[src/rtl/noc_pkg.sv]
// Shared NoC definitions: default link geometry and the flit type used by
// routers, the receive side and this transmit block.
package noc_pkg;

    localparam int FLIT_W_DEF    = 16;
    localparam int CREDITS_DEF   = 4;
    localparam int BUF_DEPTH_DEF = 4;

    typedef logic [FLIT_W_DEF-1:0] flit_t;

    // Width of a counter that must hold every value 0..max_val inclusive.
    function automatic int cnt_width(input int max_val);
        return $clog2(max_val + 1);
    endfunction

endpackage

[src/rtl/noc_credit_tx_if.sv]
// Bundle between the local flit source / downstream router and noc_credit_tx.
//
// Handshake semantics:
//   Source side is valid/ready: a flit moves on a rising edge where
//   in_valid_i & in_ready_o. Once in_valid_i is raised the source holds it and
//   in_data_i stable until that edge. in_ready_o depends only on registered
//   state, never on in_valid_i.
//   Downstream side is valid/credit: valid_o marks data_o for exactly one
//   cycle and has no ready; it is only raised while a credit is held.
//   credit_i is a one-cycle pulse returning one downstream buffer slot.
interface noc_credit_tx_if
    import noc_pkg::*;
#(
    parameter int FLIT_W    = FLIT_W_DEF,
    parameter int CREDITS   = CREDITS_DEF,
    parameter int BUF_DEPTH = BUF_DEPTH_DEF
);
    localparam int CNT_W  = cnt_width(CREDITS);
    localparam int FCNT_W = cnt_width(BUF_DEPTH);

    logic [FLIT_W-1:0] in_data_i;
    logic              in_valid_i;
    logic              in_ready_o;
    logic [FLIT_W-1:0] data_o;
    logic              valid_o;
    logic              credit_i;
    logic [CNT_W-1:0]  credit_cnt_o;
    logic [FCNT_W-1:0] fifo_cnt_o;
    logic              credit_err_o;

    // Environment side: drives the source flit and downstream credit returns.
    modport master (
        output in_data_i, in_valid_i, credit_i,
        input  in_ready_o, data_o, valid_o, credit_cnt_o, fifo_cnt_o, credit_err_o
    );

    // Transmit block side.
    modport slave (
        input  in_data_i, in_valid_i, credit_i,
        output in_ready_o, data_o, valid_o, credit_cnt_o, fifo_cnt_o, credit_err_o
    );

endinterface

[src/rtl/noc_flit_fifo.sv]
// Small circular flit buffer. Head flit is read straight from the storage
// registers so the consumer can register it on the pop edge.
module noc_flit_fifo
    import noc_pkg::*;
#(
    parameter int FLIT_W    = FLIT_W_DEF,
    parameter int BUF_DEPTH = BUF_DEPTH_DEF
) (
    input  logic                             clk,
    input  logic                             reset,
    input  logic                             i_push,
    input  logic [FLIT_W-1:0]                i_push_data,
    input  logic                             i_pop,
    output logic [FLIT_W-1:0]                o_head,
    output logic                             o_full,
    output logic                             o_empty,
    output logic [cnt_width(BUF_DEPTH)-1:0]  o_count
);
    localparam int PTR_W = $clog2(BUF_DEPTH);
    localparam int CNT_W = cnt_width(BUF_DEPTH);

    logic [FLIT_W-1:0] r_mem [BUF_DEPTH];
    logic [PTR_W-1:0]  r_wr_ptr;
    logic [PTR_W-1:0]  r_rd_ptr;
    logic [CNT_W-1:0]  r_count;

    // Storage write; contents need no reset since the count gates every read.
    always_ff @(posedge clk) begin
        if (i_push) begin
            r_mem[r_wr_ptr] <= i_push_data;
        end
    end

    // Pointers and occupancy; BUF_DEPTH is a power of two so pointers wrap naturally.
    always_ff @(posedge clk or negedge reset) begin
        if (!reset) begin
            r_wr_ptr <= '0;
            r_rd_ptr <= '0;
            r_count  <= '0;
        end else begin
            if (i_push) begin
                r_wr_ptr <= r_wr_ptr + PTR_W'(1);
            end
            if (i_pop) begin
                r_rd_ptr <= r_rd_ptr + PTR_W'(1);
            end
            case ({i_push, i_pop})
                2'b10:   r_count <= r_count + CNT_W'(1);
                2'b01:   r_count <= r_count - CNT_W'(1);
                default: r_count <= r_count;
            endcase
        end
    end

    assign o_head  = r_mem[r_rd_ptr];
    assign o_full  = (r_count == CNT_W'(BUF_DEPTH));
    assign o_empty = (r_count == '0);
    assign o_count = r_count;

endmodule

[src/rtl/noc_credit_tx.sv]
// Transmit end of a credit-based NoC link: buffers local flits and forwards
// them downstream one per cycle while a downstream buffer credit is held.
module noc_credit_tx
    import noc_pkg::*;
#(
    parameter int FLIT_W    = FLIT_W_DEF,
    parameter int BUF_DEPTH = BUF_DEPTH_DEF,
    parameter int CREDITS   = CREDITS_DEF
) (
    input  logic           clk,
    input  logic           reset,
    noc_credit_tx_if.slave bus
);
    localparam int CNT_W = cnt_width(CREDITS);

    logic [FLIT_W-1:0]               w_head;
    logic                            w_full;
    logic                            w_empty;
    logic [cnt_width(BUF_DEPTH)-1:0] w_fifo_cnt;
    logic                            w_push;
    logic                            w_send;

    logic [CNT_W-1:0]  r_credit_cnt;
    logic [FLIT_W-1:0] r_data;
    logic              r_valid;
    logic              r_credit_err;

    // Accept only from registered fullness; send only on the registered credit
    // count, so a credit arriving this cycle is usable from the next one.
    assign w_push = bus.in_valid_i && !w_full;
    assign w_send = !w_empty && (r_credit_cnt != '0);

    noc_flit_fifo #(
        .FLIT_W    (FLIT_W),
        .BUF_DEPTH (BUF_DEPTH)
    ) u_fifo (
        .clk         (clk),
        .reset       (reset),
        .i_push      (w_push),
        .i_push_data (bus.in_data_i),
        .i_pop       (w_send),
        .o_head      (w_head),
        .o_full      (w_full),
        .o_empty     (w_empty),
        .o_count     (w_fifo_cnt)
    );

    // Credit count: minus one per send, plus one per returned credit, saturating at CREDITS.
    always_ff @(posedge clk or negedge reset) begin
        if (!reset) begin
            r_credit_cnt <= CNT_W'(CREDITS);
        end else if (w_send && !bus.credit_i) begin
            r_credit_cnt <= r_credit_cnt - CNT_W'(1);
        end else if (!w_send && bus.credit_i && (r_credit_cnt != CNT_W'(CREDITS))) begin
            r_credit_cnt <= r_credit_cnt + CNT_W'(1);
        end
    end

    // Sticky flag: downstream returned a credit we never spent.
    always_ff @(posedge clk or negedge reset) begin
        if (!reset) begin
            r_credit_err <= 1'b0;
        end else if (!w_send && bus.credit_i && (r_credit_cnt == CNT_W'(CREDITS))) begin
            r_credit_err <= 1'b1;
        end
    end

    // Output register: valid pulses for each sent flit, data holds between sends.
    always_ff @(posedge clk or negedge reset) begin
        if (!reset) begin
            r_valid <= 1'b0;
            r_data  <= '0;
        end else begin
            r_valid <= w_send;
            if (w_send) begin
                r_data <= w_head;
            end
        end
    end

    assign bus.in_ready_o   = !w_full;
    assign bus.data_o       = r_data;
    assign bus.valid_o      = r_valid;
    assign bus.credit_cnt_o = r_credit_cnt;
    assign bus.fifo_cnt_o   = w_fifo_cnt;
    assign bus.credit_err_o = r_credit_err;

endmodule

[src/flat_wrapper.sv]
// flat-port wrapper written by rule: the top's interface ports become plain ports
module noc_credit_tx_flat import noc_pkg::*;
#(
    parameter int FLIT_W    = FLIT_W_DEF,
    parameter int BUF_DEPTH = BUF_DEPTH_DEF,
    parameter int CREDITS   = CREDITS_DEF
)
  (clk, reset, bus_in_data_i, bus_in_valid_i, bus_credit_i, bus_in_ready_o, bus_data_o, bus_valid_o, bus_credit_cnt_o, bus_fifo_cnt_o, bus_credit_err_o);
  noc_credit_tx_if #(.FLIT_W(FLIT_W), .CREDITS(CREDITS), .BUF_DEPTH(BUF_DEPTH)) bus_i ();
  input  logic clk;
  input  logic reset;
  input wire logic [$bits(bus_i.in_data_i)-1:0] bus_in_data_i;
  input wire logic [$bits(bus_i.in_valid_i)-1:0] bus_in_valid_i;
  input wire logic [$bits(bus_i.credit_i)-1:0] bus_credit_i;
  output wire logic [$bits(bus_i.in_ready_o)-1:0] bus_in_ready_o;
  output wire logic [$bits(bus_i.data_o)-1:0] bus_data_o;
  output wire logic [$bits(bus_i.valid_o)-1:0] bus_valid_o;
  output wire logic [$bits(bus_i.credit_cnt_o)-1:0] bus_credit_cnt_o;
  output wire logic [$bits(bus_i.fifo_cnt_o)-1:0] bus_fifo_cnt_o;
  output wire logic [$bits(bus_i.credit_err_o)-1:0] bus_credit_err_o;
  assign bus_i.in_data_i = bus_in_data_i;
  assign bus_i.in_valid_i = bus_in_valid_i;
  assign bus_i.credit_i = bus_credit_i;
  assign bus_in_ready_o = bus_i.in_ready_o;
  assign bus_data_o = bus_i.data_o;
  assign bus_valid_o = bus_i.valid_o;
  assign bus_credit_cnt_o = bus_i.credit_cnt_o;
  assign bus_fifo_cnt_o = bus_i.fifo_cnt_o;
  assign bus_credit_err_o = bus_i.credit_err_o;
  noc_credit_tx #(.FLIT_W(FLIT_W), .BUF_DEPTH(BUF_DEPTH), .CREDITS(CREDITS)) u_core (.clk(clk), .reset(reset), .bus(bus_i));
endmodule
[config.mk]
export PLATFORM = asap7
export DESIGN_NAME = noc_credit_tx_flat
export DESIGN_NICKNAME = d
export VERILOG_FILES = /design/src/rtl/noc_pkg.sv /design/src/rtl/noc_credit_tx_if.sv /design/src/rtl/noc_flit_fifo.sv /design/src/rtl/noc_credit_tx.sv /design/src/flat_wrapper.sv
export SDC_FILE = /design/constraint.sdc
export NUM_CORES = 1
export LEC_CHECK = 0
export BUFFER_PORTS_ARGS = -buffer_cell BUFx4_ASAP7_75t_R
export CAP_MARGIN = 40
export CORE_MARGIN = 1
export CORE_UTILIZATION = 40
export CORNER = WC
export DETAILED_ROUTE_END_ITERATION = 12
export PLACE_DENSITY = 0.66
export SLEW_MARGIN = 20
export SYNTH_ARGS = -nofsm -noshare
export SYNTH_HDL_FRONTEND = slang
export SYNTH_SLANG_ARGS = --single-unit
[constraint.sdc]
# times in ps, capacitances in fF
create_clock -name clk -period 1040 [get_ports clk]
set_input_delay 104 -clock clk [delete_from_list [all_inputs] [get_ports clk]]
set_output_delay 104 -clock clk [all_outputs]
set_load 1 [all_outputs]
Word level (Yosys, flattened, before mapping) --
Memory sizes are Yosys's and may differ from the RTL's. A register that Yosys moved wholly into a read port is not among the register bits. Cells that the tools add are included. Widths: inputs -> output; s select.
Word-level totals: output and inout port bits 25, bits in registers 12, memory bits (writable) 64, input port bits 20, word-level logic and storage cells 38, memories 1
Memory list:
- u_core.u_fifo.r_mem | depth 4, width 16, rd ports 1, clocked after memory_dff 1, write ports 1, line noc_flit_fifo.sv:22 | logic [FLIT_W-1:0] r_mem [BUF_DEPTH];
Operators by class: eq/ne operators 5, add/subtract/negate cells 6, reduce and logical (&&, ||, !) cells 15, muxes and demuxes 5
Operator list (count):
- $add 3x1->3 const B | 2
- $eq 3x3->1 const B | 2
- $logic_and 1x1->1 | 6
- $mux 3 | 2
- $pmux 3 s2 | 1
- $sub 3x1->3 const B | 2
- $logic_not 1->1 | 5
- $add 2x1->2 const B | 2
- $reduce_bool 2->1 | 2
- $logic_not 3->1 | 1
- $ne 3x3->1 const B | 1
- $reduce_bool 3->1 | 1
- $eq 2x1->1 const B | 1
- $eq 2x2->1 const B | 1
- $mux 1 | 2

Depth between registers and ports, before layout --
Gate-level depths: netlist (run 1).
depth in word-level cells 8, depth in mapped cells 7, gate-level depth less buffers 4

By module --
Synthesis (run 1) repeated with hierarchy kept, for this count alone.
Unflattened totals: cell total of the unflattened synthesis 473, area, all modules 63.117 sq um
By module, submodules not included:
- noc_flit_fifo | instances 1, seq. area each 21.316 sq um, cells an instance 366, area each 47.472 sq um
- noc_credit_tx | instances 1, seq. area each 7.961 sq um, cells an instance 107, area each 15.644 sq um

Worst setup path after synthesis (run 1) --
No wires, ideal clock.
path type reg-to-reg, start reg u_core.u_fifo.r_count[1], in the netlist u_core.u_fifo.o_count[1], end reg u_core.r_credit_cnt[0], in the netlist u_core.bus.credit_cnt_o[0], arrival 347.5 ps, required time 1006.0 ps, setup time 34.0 ps, path buffers 3, slack 658.5 ps, clock period less this slack 381.5 ps, stages on the path, launching flop included 7, cells stage by stage DFFASRHQNx1 -> BUFx6f -> AO33x2 -> BUFx6f -> BUFx2 -> XOR2x2 -> AO21x2
On the way: longest elaborated chain between the ends 7, elaborated cells on any way between the ends 9, those cells by class mux: 1; reduce/logical: 8
Ends and longest elaborated chain:
- start: declaration | line noc_flit_fifo.sv:25 | logic [CNT_W-1:0] r_count;
- start signal: assignment | line noc_flit_fifo.sv:48 | 2'b10: r_count <= r_count + CNT_W'(1);
- start signal: assignment | line noc_flit_fifo.sv:49 | 2'b01: r_count <= r_count - CNT_W'(1);
- start signal: assignment | line noc_flit_fifo.sv:50 | default: r_count <= r_count;
- $logic_not 3->1 (*) | line noc_flit_fifo.sv:57 | assign o_empty = (r_count == '0);
- $logic_not 1->1 (*) | line noc_credit_tx.sv:31 | assign w_send = !w_empty && (r_credit_cnt != '0);
- $logic_and 1x1->1 (*) | line noc_credit_tx.sv:31
- $logic_not 1->1 | line noc_credit_tx.sv:54 | end else if (!w_send && bus.credit_i && (r_credit_cnt != CNT_W'(CREDITS))) begin
- $logic_and 1x1->1 (2 in series) | line noc_credit_tx.sv:54
- $reduce_bool 2->1 (no source line)
- end signal: assignment | line noc_credit_tx.sv:51 | r_credit_cnt <= CNT_W'(CREDITS);
- end signal: assignment | line noc_credit_tx.sv:53 | r_credit_cnt <= r_credit_cnt - CNT_W'(1);
- end signal: assignment | line noc_credit_tx.sv:55 | r_credit_cnt <= r_credit_cnt + CNT_W'(1);
- end: declaration | line noc_credit_tx.sv:23 | logic [CNT_W-1:0] r_credit_cnt;
Every way passes the cells marked *; elsewhere a longest branch is shown, timed or not. A chain may end at the register's enable or synchronous reset.

Final worst setup path (run 1) --
start reg u_core.u_fifo.r_count[2], in the netlist u_core.u_fifo.o_count[2], end reg u_core.u_fifo.r_count[0], in the netlist u_core.u_fifo.o_count[0]
On the way: longest elaborated chain between the ends 5, elaborated cells on any way between the ends 10, those cells by class eq/ne: 3; mux: 1; reduce/logical: 6
Ends and longest elaborated chain:
- $eq 3x3->1 / $logic_not 3->1 (equally long branches) | line noc_flit_fifo.sv:56, noc_flit_fifo.sv:57
- $logic_not 1->1, on equally long branches | line noc_credit_tx.sv:30, noc_credit_tx.sv:31
- $logic_and 1x1->1, on equally long branches | line noc_credit_tx.sv:30, noc_credit_tx.sv:31
- $eq 2x1->1 / $eq 2x2->1 (equally long branches) | line noc_flit_fifo.sv:47 | case ({i_push, i_pop})
- $pmux 3 s2 / $reduce_bool 2->1 (equally long branches)
Parallel ways exist; a longest one is shown, timed or not.

==> results.cfg, run 1 <==
[drt]
avgRoutedWirePerCell_um = 1.82
drc = 0
firstDrtPassIters = 4
vias = 3922
routedLengthm2_um = 468
drtIter0Drc = 67
wl_m3_um = 535
m4_length_um = 90
drt-total-wl_um = 1120
via_per_inst = 6.35
ant_nets = 0

[setup_path]
cp-end-kind = flop
start_kind = flop
reg2reg_from = u_core.u_fifo.o_count[2]
cp.required_ps = 1111
crit_arrival_ps = 602
critPathMaxFanout = 26
crit_start = u_core.u_fifo.o_count[2]
criticalPathCategory = flop to flop

[logic_synthesis]
synth_top_area_frac = 0.303
synthDistinctLibCells = 30
syn_area_um2 = 61.5
synth_most_common_cell = INVx1
yosys-top-cells-count = 77 x INVx1, 66 x AO21x1, 64 x DFFHQNx1
synthTopCellsByArea = DFFHQNx1 30%, DFFASRHQNx1 17%, AO21x1 9.4%
yosys.area.top_type = DFFHQNx1
synth_warnings = 1
syn_inst = 470
ys_ff_latch = 92
ys.flop_type = DFFHQNx1
seq_area_frac_synth = 0.476
async_flop_share = 0.304
avgSynthCellArea_um2 = 0.131

[place]
dp_hpwl_um = 733
io_buffers = 44
place.gp.congestion = 0.510
post-place-ws_ps = 512
dpl_cell_area_um2 = 67.2

[floorplan]
pin_count = 45
dieWidth_um = 14.4
die_area_um2 = 207
initial_core_util = 0.409
die_h_um = 14.4
coreArea_um2 = 150
num_rows = 45

[clock_tree]
clock_path_buffers = 2
cts_tree = built
cts_resized = 0
numCtsBuffers = 9
cts.sinks = 92
clk_latency_ps = 95
postCtsSetupRepairBufs = 0
htreeDepth = 3
clockRootBuffer = BUFx4
ctsHoldBuffers = 0
path_clk_slew_ps = 39

[layout]
nets = 543
diodes = 0
final_layout_size_suffix_gt1_frac = 0.267
multi_input_area_um2 = 25.9
fillers = 806
syn_to_final_growth_pct = 12.0
layout.area.seq_um2 = 29.3
design_area_um2 = 68.9

[global_route]
grtUsageTotal = 0.0669
overflow = 0
grt_pass1_wl_um = 1780
first_global_vias = 3661
grt_max_degree = 38

[timing]
setup_tns_ps = 0
fmax_mhz = 1880
hold_viol = 0
fin_skew_ps = 7.40
rsz0062_at_grt = no
maxSlewViolCount = 0
period_minus_slack_ps = 531
finalCritPeriodShare = 0.510
slew_headroom = 0.258
setup_viol = 0
fin_ws_ps = 509
max_slew.worst_pin.slew_ps = 238

[power_and_ir_drop]
power.density_mw_per_mm2 = 6740
p_leak_uw = 0.681
peakVddDrop_mv = 1.51

[hold_path]
hold_class = input port to asynchronous set/reset pin

[job]
drv_cap = 0

[outcome]
status = complete, no violations
## placed cells by master (no fill, tap or decap), types with 2 or more instances in the layout
master,Yosys,final
BUFx2,18,6
DFFASRHQNx1,28,28
NAND2x1,32,32
BUFx4,0,53
OR3x1,16,16
NAND2x2,3,3
INVx3,0,2
XNOR2x2,9,9
AO21x1,66,66
TIEHIx1,1,28
INVx1,77,77
OA21x2,21,21
NOR2x1,35,35
AND3x1,34,34
DFFHQNx1,64,64
OA211x2,38,38
## final cells by class
type | count | area share
clock inverter | 3 | 0.00360
inverter | 78 | 0.0497
tap | 90 | 0.0381
multi-input combinational | 266 | 0.376
tie | 28 | 0.0178
timing repair buffer | 48 | 0.0694
sequential | 92 | 0.425
clock buffer | 13 | 0.0201
## sequential cells by signal (all words and copies together) (netlist names)
signal	cells
u_core.u_fifo.r_mem	64
u_core.bus.data_o	16
u_core.bus.credit_cnt_o	3
u_core.u_fifo.o_count	3
u_core.u_fifo.r_rd_ptr	2
u_core.u_fifo.r_wr_ptr	2
u_core.bus.credit_err_o	1
u_core.bus.valid_o	1
## through the flow
stage | power [uW] | utilization | instances | hold slack (ps)
2_1_floorplan | 389 | - | 497 | 61.2
3_3_place_gp | 420 | 0.448 | 602 | 95.9
3_5_place_dp | 423 | 0.448 | 602 | 96.1
4_1_cts | 467 | 0.458 | 618 | 19.3
5_1_grt | 483 | 0.458 | 618 | 17.2
6_report | 464 | 0.458 | 618 | 18.6
## report_power, final
part	total [uW]	switching (uW)	internal, uW
clock network	46.2	26.9	19.3
registers	187	28.5	159
logic	231	102	128
## final timing paths
check,end,slack [ps],cells past startpoint
worst max register to register,u_core.u_fifo.o_count[0],509,4
max in group asynchronous,u_core.bus.credit_cnt_o[2],950,1
worst min-delay path,u_core.bus.data_o[15],19,1
worst max-delay path,u_core.u_fifo.o_count[0],509,4
worst min register to register,u_core.u_fifo.r_mem[1][6],97,2
min in group clk,u_core.u_fifo.r_mem[0][5],52,2
## per-layer routing
layer  track usage  part of all wire  vias to the layer above
M7               0                 0                        -
M6               0                 0                        0
M5          0.0209             0.026                        0
M4          0.0193             0.080                       34
M3           0.132              0.48                      165
M2           0.155              0.42                     2114
M1               -                 -                     1609
## worst max-delay path, cell delays in order (launching register included)
cell         delay (ps)
DFFASRHQNx1         146
AO33x2              146
INVx2                92
XNOR2x2              76
XNOR2x2              43
## logic make-up after synthesis
kind of cell | share of synthesized area
AND/OR/NAND/NOR | 0.182
other | 0.000711
XOR/XNOR | 0.0261
buffers and inverters | 0.102
flip-flops | 0.476
AO/OA/AOI/OAI | 0.213
(Power assumes the default switching activity.)
==> run 2: changes to the inputs <==
==> constraint.sdc (replaced) <==
# times in ps, capacitances in fF
create_clock -name clk -period 560 [get_ports clk]
set_input_delay 56 -clock clk [delete_from_list [all_inputs] [get_ports clk]]
set_output_delay 56 -clock clk [all_outputs]
set_load 1 [all_outputs]
==> run 2 against run 1 <==
Against the previous run:
- utilization up 0.82 points
- setup slack worse by 410 ps
- power up 86%
- register-to-register slack worse by 410 ps
- clock power up 79%
- combinational power up 87%
- cell count up 2.8%
- routed wire length up 2.1%
- cell area up 1.8%
- clock-buffer cell count up 2
- via count up 5.1%
- largest cell class unchanged
==> results.cfg, run 2 (synthesis gave the netlist of run 1 again) <==
[global_route]
grt_pass1_wl_um = 1850
first_global_vias = 3714
grtUsageTotal = 0.0699
overflow = 0
grt_max_degree = 55

[floorplan]
die_area_um2 = 207
coreArea_um2 = 150
pin_count = 45
num_rows = 45
initial_core_util = 0.409
dieWidth_um = 14.4
die_h_um = 14.4

[timing]
period_minus_slack_ps = 457
max_slew.worst_pin.slew_ps = 235
fmax_mhz = 2190
slew_headroom = 0.265
fin_skew_ps = 7.02
rsz0062_at_grt = no
setup_tns_ps = 0
finalCritPeriodShare = 0.817
setup_viol = 0
maxSlewViolCount = 0
hold_viol = 0

[hold_path]
worstHoldStart = bus_in_data_i[10]
hold_class = input port to flop

[setup_path]
cp_slowest_cell = DFFASRHQNx1
crit_arrival_ps = 528
cp-end-kind = flop
critical_path_buf_inv_count = 1
path_cells = AO33x2 -> INVx2 -> XNOR2x2 -> XNOR2x2
crit_start = u_core.u_fifo.o_count[2]
max_stage_delay_ps = 146
start_kind = flop
cp_top_family = flip-flops
critPathMaxFanout = 18
crit_top_cell = XNOR2x2
criticalPathCategory = flop to flop
cp.required_ps = 630
reg2reg_from = u_core.u_fifo.o_count[2]

[clock_tree]
numCtsBuffers = 9
clockRootBuffer = BUFx4
cts_tree = built
cts_resized = 0
clk_latency_ps = 94
clock_path_buffers = 2
path_clk_slew_ps = 38
htreeDepth = 3
postCtsSetupRepairBufs = 0
cts.sinks = 92

[layout]
final_layout_size_suffix_gt1_frac = 0.290
nets = 560
top_register = u_core.u_fifo.r_mem
fillers = 804
syn_to_final_growth_pct = 14.0
largest_register_ffs = 64
diodes = 0
final_cell_mix = 77 x INVx1, 66 x AO21x1, 64 x DFFHQNx1
utilization = 0.467
final_common_cell = INVx1

[drt]
routedLengthm2_um = 472
drc = 0
m4_length_um = 89
avgRoutedWirePerCell_um = 1.81
ant_nets = 0
drt-total-wl_um = 1150
firstDrtPassIters = 4
via_per_inst = 6.49
wl_m3_um = 547
drtIter0Drc = 93
vias = 4121

[power_and_ir_drop]
power.switching_uw = 294
power.density_mw_per_mm2 = 12300
p_int_uw = 569
p_leak_uw = 0.697
p_clk_frac = 0.096
peakVddDrop_mv = 2.78
combPwrFrac = 0.499
switching_share = 0.340
pwr-share-seq = 0.405

[place]
io_buffers = 44
dp_hpwl_um = 751
place.gp.congestion = 0.507

[job]
drv_cap = 0

[outcome]
status = complete, no violations
run 2: changes by cell type in the layout (fill, tap and decap cells not counted):
cell / previous run / this run
BUFx10: 1 / 0
BUFx2: 6 / 22
BUFx3: 0 / 1
BUFx4f: 1 / 3
BUFx5: 0 / 1
INVx3: 2 / 1
INVx5: 1 / 0
run 2: metrics by stage:
stage,instance area [um2],setup WS [ps],hold WS (ps),cells,power (uW)
2_1_floorplan,62.7,178,13.2,497,723
3_3_place_gp,67.4,115,82.4,603,780
3_5_place_dp,67.4,108,83.0,603,786
4_1_cts,69.2,105,1.73,623,866
5_1_grt,70.1,90.8,0.445,635,899
6_report,70.1,103,6.56,635,863
run 2: area by class of cell:
type / count / area (um2) / share of cell area
clock buffers: 15 / 1.49 / 0.0212
flip-flops and latches: 92 / 29.3 / 0.418
well taps: 90 / 2.62 / 0.0374
clock inverters: 1 / 0.0729 / 0.00104
inverters: 78 / 3.43 / 0.0489
tie cells: 28 / 1.22 / 0.0175
multi-input cells: 266 / 25.9 / 0.370
repair buffers: 65 / 6.08 / 0.0867
run 2: final timing paths:
kind	endpoint	slack (ps)	cells after the start
setup / recovery	u_core.u_fifo.o_count[0]	103	4
hold / removal	u_core.u_fifo.r_mem[0][10]	7	2
setup reg to reg	u_core.u_fifo.o_count[0]	103	4
hold reg to reg	u_core.u_fifo.r_mem[2][8]	97	2
max in group asynchronous	u_core.bus.valid_o	413	5
min in group asynchronous	u_core.bus.credit_cnt_o[2]	15	4
run 2: routing by layer:
layer  share of wire  global-route usage  up-vias
M3              0.48               0.134      194
M5             0.035              0.0280        0
M1                 -                   -     1643
M7                 0                   0        -
M4             0.078              0.0167       33
M2              0.41               0.164     2251
M6                 0                   0        0
run 2: timing repair:
item,4_1_cts,5_1_grt
endpoints found under the hold margin,28,19
setup endpoints to repair,0,0
hold buffers,4,12
run 2: power groups by stage:
stage	Clock [uW]	Combinational (uW)	Sequential, uW
5_1_grt	88.3	457	354
2_1_floorplan	0	381	341
3_3_place_gp	0	425	355
4_1_cts	84.2	432	350
3_5_place_dp	0	430	356
6_report	82.7	431	349
==> run 3: changes to the inputs <==
--- a/config.mk
+++ b/config.mk
@@ -5,13 +5,14 @@
 export SDC_FILE = /design/constraint.sdc
 export NUM_CORES = 1
 export LEC_CHECK = 0
+export ABC_AREA = 1
 export BUFFER_PORTS_ARGS = -buffer_cell BUFx4_ASAP7_75t_R
 export CAP_MARGIN = 40
 export CORE_MARGIN = 1
 export CORE_UTILIZATION = 40
 export CORNER = WC
 export DETAILED_ROUTE_END_ITERATION = 12
-export PLACE_DENSITY = 0.66
+export PLACE_DENSITY = 0.68
 export SLEW_MARGIN = 20
 export SYNTH_ARGS = -nofsm -noshare
 export SYNTH_HDL_FRONTEND = slang
==> constraint.sdc (replaced) <==
# times in ps, capacitances in fF
create_clock -name clk -period 400 [get_ports clk]
set_input_delay 40 -clock clk [delete_from_list [all_inputs] [get_ports clk]]
set_output_delay 40 -clock clk [all_outputs]
set_load 1 [all_outputs]
==> run 3 against run 2 <==
Against the previous run:
- first-iteration DRC count down 61%
- power rose by 49%
- sequential power grew 35%
- synthesized cell count increased by 0.64%
- highest routed layer unchanged
- critical path depth grew 3
- sequential share of layout area shrank 3.5 points
- via count down 2.0%
- non-clock buffer count up 21
- maximum frequency up 18%
- die area rose by 3.0%
- critical endpoint is now u_core.u_fifo.r_mem[3][5]
- cell area up 9.2%
- clock-buffer cell count decreased by 3
==> results.cfg, run 3 <==
[timing]
setup_viol = 0
max_slew.worst_pin.slew_ps = 200
maxSlewViolCount = 0
slew_headroom = 0.376
fin_ws_ps = 13.5
rsz0062_at_grt = yes
fin_skew_ps = 8.04
period_minus_slack_ps = 386
fmax_mhz = 2590
finalCritPeriodShare = 0.966
hold_viol = 0

[drt]
wl_m3_um = 536
firstDrtPassIters = 3
routedLengthm2_um = 449
ant_nets = 0
drtIter0Drc = 36
m4_length_um = 67
avgRoutedWirePerCell_um = 1.63
vias = 4039
drc = 0
drt-total-wl_um = 1090
via_per_inst = 6.05

[layout]
final_layout_size_suffix_gt1_frac = 0.318
fillers = 842
multi_input_area_um2 = 29.4
design_area_um2 = 76.5
top_register = u_core.u_fifo.r_mem
syn_to_final_growth_pct = 20.2
final_common_cell = DFFHQNx1
diodes = 0
layout.area.seq_um2 = 29.3
nets = 591
final_cell_mix = 64 x DFFHQNx1, 60 x INVx1, 55 x NOR2x1
largest_register_ffs = 64

[floorplan]
pin_count = 45
coreArea_um2 = 156
initial_core_util = 0.407
die_area_um2 = 214
die_h_um = 14.6
dieWidth_um = 14.6
num_rows = 46

[global_route]
first_global_vias = 3964
overflow = 0
grt_max_degree = 48
grtUsageTotal = 0.0672
grt_pass1_wl_um = 1830

[place]
io_buffers = 44
post-place-ws_ps = 3.89
dpl_cell_area_um2 = 72.0
dp_hpwl_um = 780
place.gp.congestion = 0.544

[logic_synthesis]
ys.flop_type = DFFHQNx1
synth_most_common_cell = DFFHQNx1
async_flop_share = 0.304
yosys-top-cells-count = 64 x DFFHQNx1, 60 x INVx1, 55 x NAND2x1, 55 x NOR2x1, 52 x OA21x2
synthTopCellsByArea = DFFHQNx1 29%, DFFASRHQNx1 17%, OA21x2 8.3%
synth_top_area_frac = 0.293
syn_area_um2 = 63.7
seq_area_frac_synth = 0.460
syn_inst = 473
synth_warnings = 1
ys_ff_latch = 92
avgSynthCellArea_um2 = 0.135
yosys.area.top_type = DFFHQNx1
synthDistinctLibCells = 27

[setup_path]
path_cells = NAND2x2 -> OAI21x1 -> NOR2x2 -> NAND2x2 -> BUFx5 -> NAND2x1 -> OA21x2
crit_top_cell = NAND2x2
crit_start = u_core.u_fifo.o_count[1]
criticalPathCategory = flop to flop
max_stage_delay_ps = 123
cp_top_family = flip-flops
start_kind = flop
critPathMaxFanout = 16
cp-end-kind = flop
crit_arrival_ps = 466
critical_path_buf_inv_count = 1
cp.required_ps = 480
cp_slowest_cell = DFFASRHQNx1
reg2reg_from = u_core.u_fifo.o_count[1]

[clock_tree]
cts.sinks = 92
htreeDepth = 3
clk_latency_ps = 99
clock_path_buffers = 2
numCtsBuffers = 9
cts_tree = built
path_clk_slew_ps = 45
clockRootBuffer = BUFx4

[job]
drv_cap = 0

[hold_path]
hold_class = input port to flop
worstHoldStart = bus_in_data_i[11]

[power_and_ir_drop]
p_leak_uw = 0.810
power.density_mw_per_mm2 = 16800
peakVddDrop_mv = 3.51

[outcome]
status = complete, no violations
## run 3: stage by stage
| stage | total power (uW) | hold WS (ps) | cells | TNS [ps] | utilization |
|---|---|---|---|---|---|
| floorplan | 995 | -2.84 | 500 | 0 | - |
| global placement | 1110 | 68.7 | 631 | 0 | 0.461 |
| detailed placement | 1110 | 69.6 | 631 | 0 | 0.461 |
| CTS | 1290 | 4.53 | 665 | 0 | 0.488 |
| global route | 1340 | 1.35 | 668 | -6.93 | 0.490 |
| finish | 1280 | 7.61 | 668 | 0 | 0.490 |
## run 3: final timing paths
kind | end | slack [ps] | depth (start not counted)
setup reg to reg | u_core.u_fifo.r_mem[3][5] | 14 | 7
hold / removal | u_core.u_fifo.r_mem[2][11] | 8 | 4
hold reg to reg | u_core.u_fifo.r_mem[2][14] | 76 | 1
min in group asynchronous | u_core.bus.data_o[12] | 27 | 3
max in group asynchronous | u_core.bus.credit_cnt_o[2] | 279 | 3
setup / recovery | u_core.u_fifo.r_mem[3][5] | 14 | 7
## run 3: worst min-delay path: stages
cell and delay [ps]:
BUFx2 23, BUFx4 39, NOR2x1 18, AOI21x1 12
## run 3: layout make-up
type / instances / area share
repair buffers: 86 / 0.109
tie cells: 28 / 0.0160
multi-input cells: 293 / 0.384
clock inverters: 4 / 0.00896
well taps: 92 / 0.0351
flip-flops and latches: 92 / 0.383
inverters: 61 / 0.0353
clock buffers: 12 / 0.0292
## run 3: layer usage
layer,vias up,GRT usage,share of wire
M1,1664,-,-
M2,2190,0.147,0.41
M3,150,0.137,0.49
M4,35,0.0188,0.062
M5,0,0.0246,0.032
M6,0,0,0
M7,-,0,0
## run 3: power by group
part	switching [uW]	total [uW]	internal [uW]
Sequential	68.8	471	402
Combinational	306	635	329
Clock	81.3	178	96.9
Total	456	1280	827
## run 3: what timing repair did
action,CTS,global route
setup buffers,0,2
hold endpoints to repair,89,1
resized for setup,0,4
hold buffers,18,1
endpoints found under the setup margin,0,40
## run 3: logic make-up (layout without fill, tap and decap cells)
group                     after synthesis  in the layout  share of synthesized area
AOI/OAI and AO/OA                     149            149                      0.246
xor gates and xnor gates                7              7                     0.0176
DFF                                    92             92                      0.460
and+or+nand+nor                       137            137                      0.198
other                                   1             28                   0.000687
buffers and inverters                  87            163                     0.0785
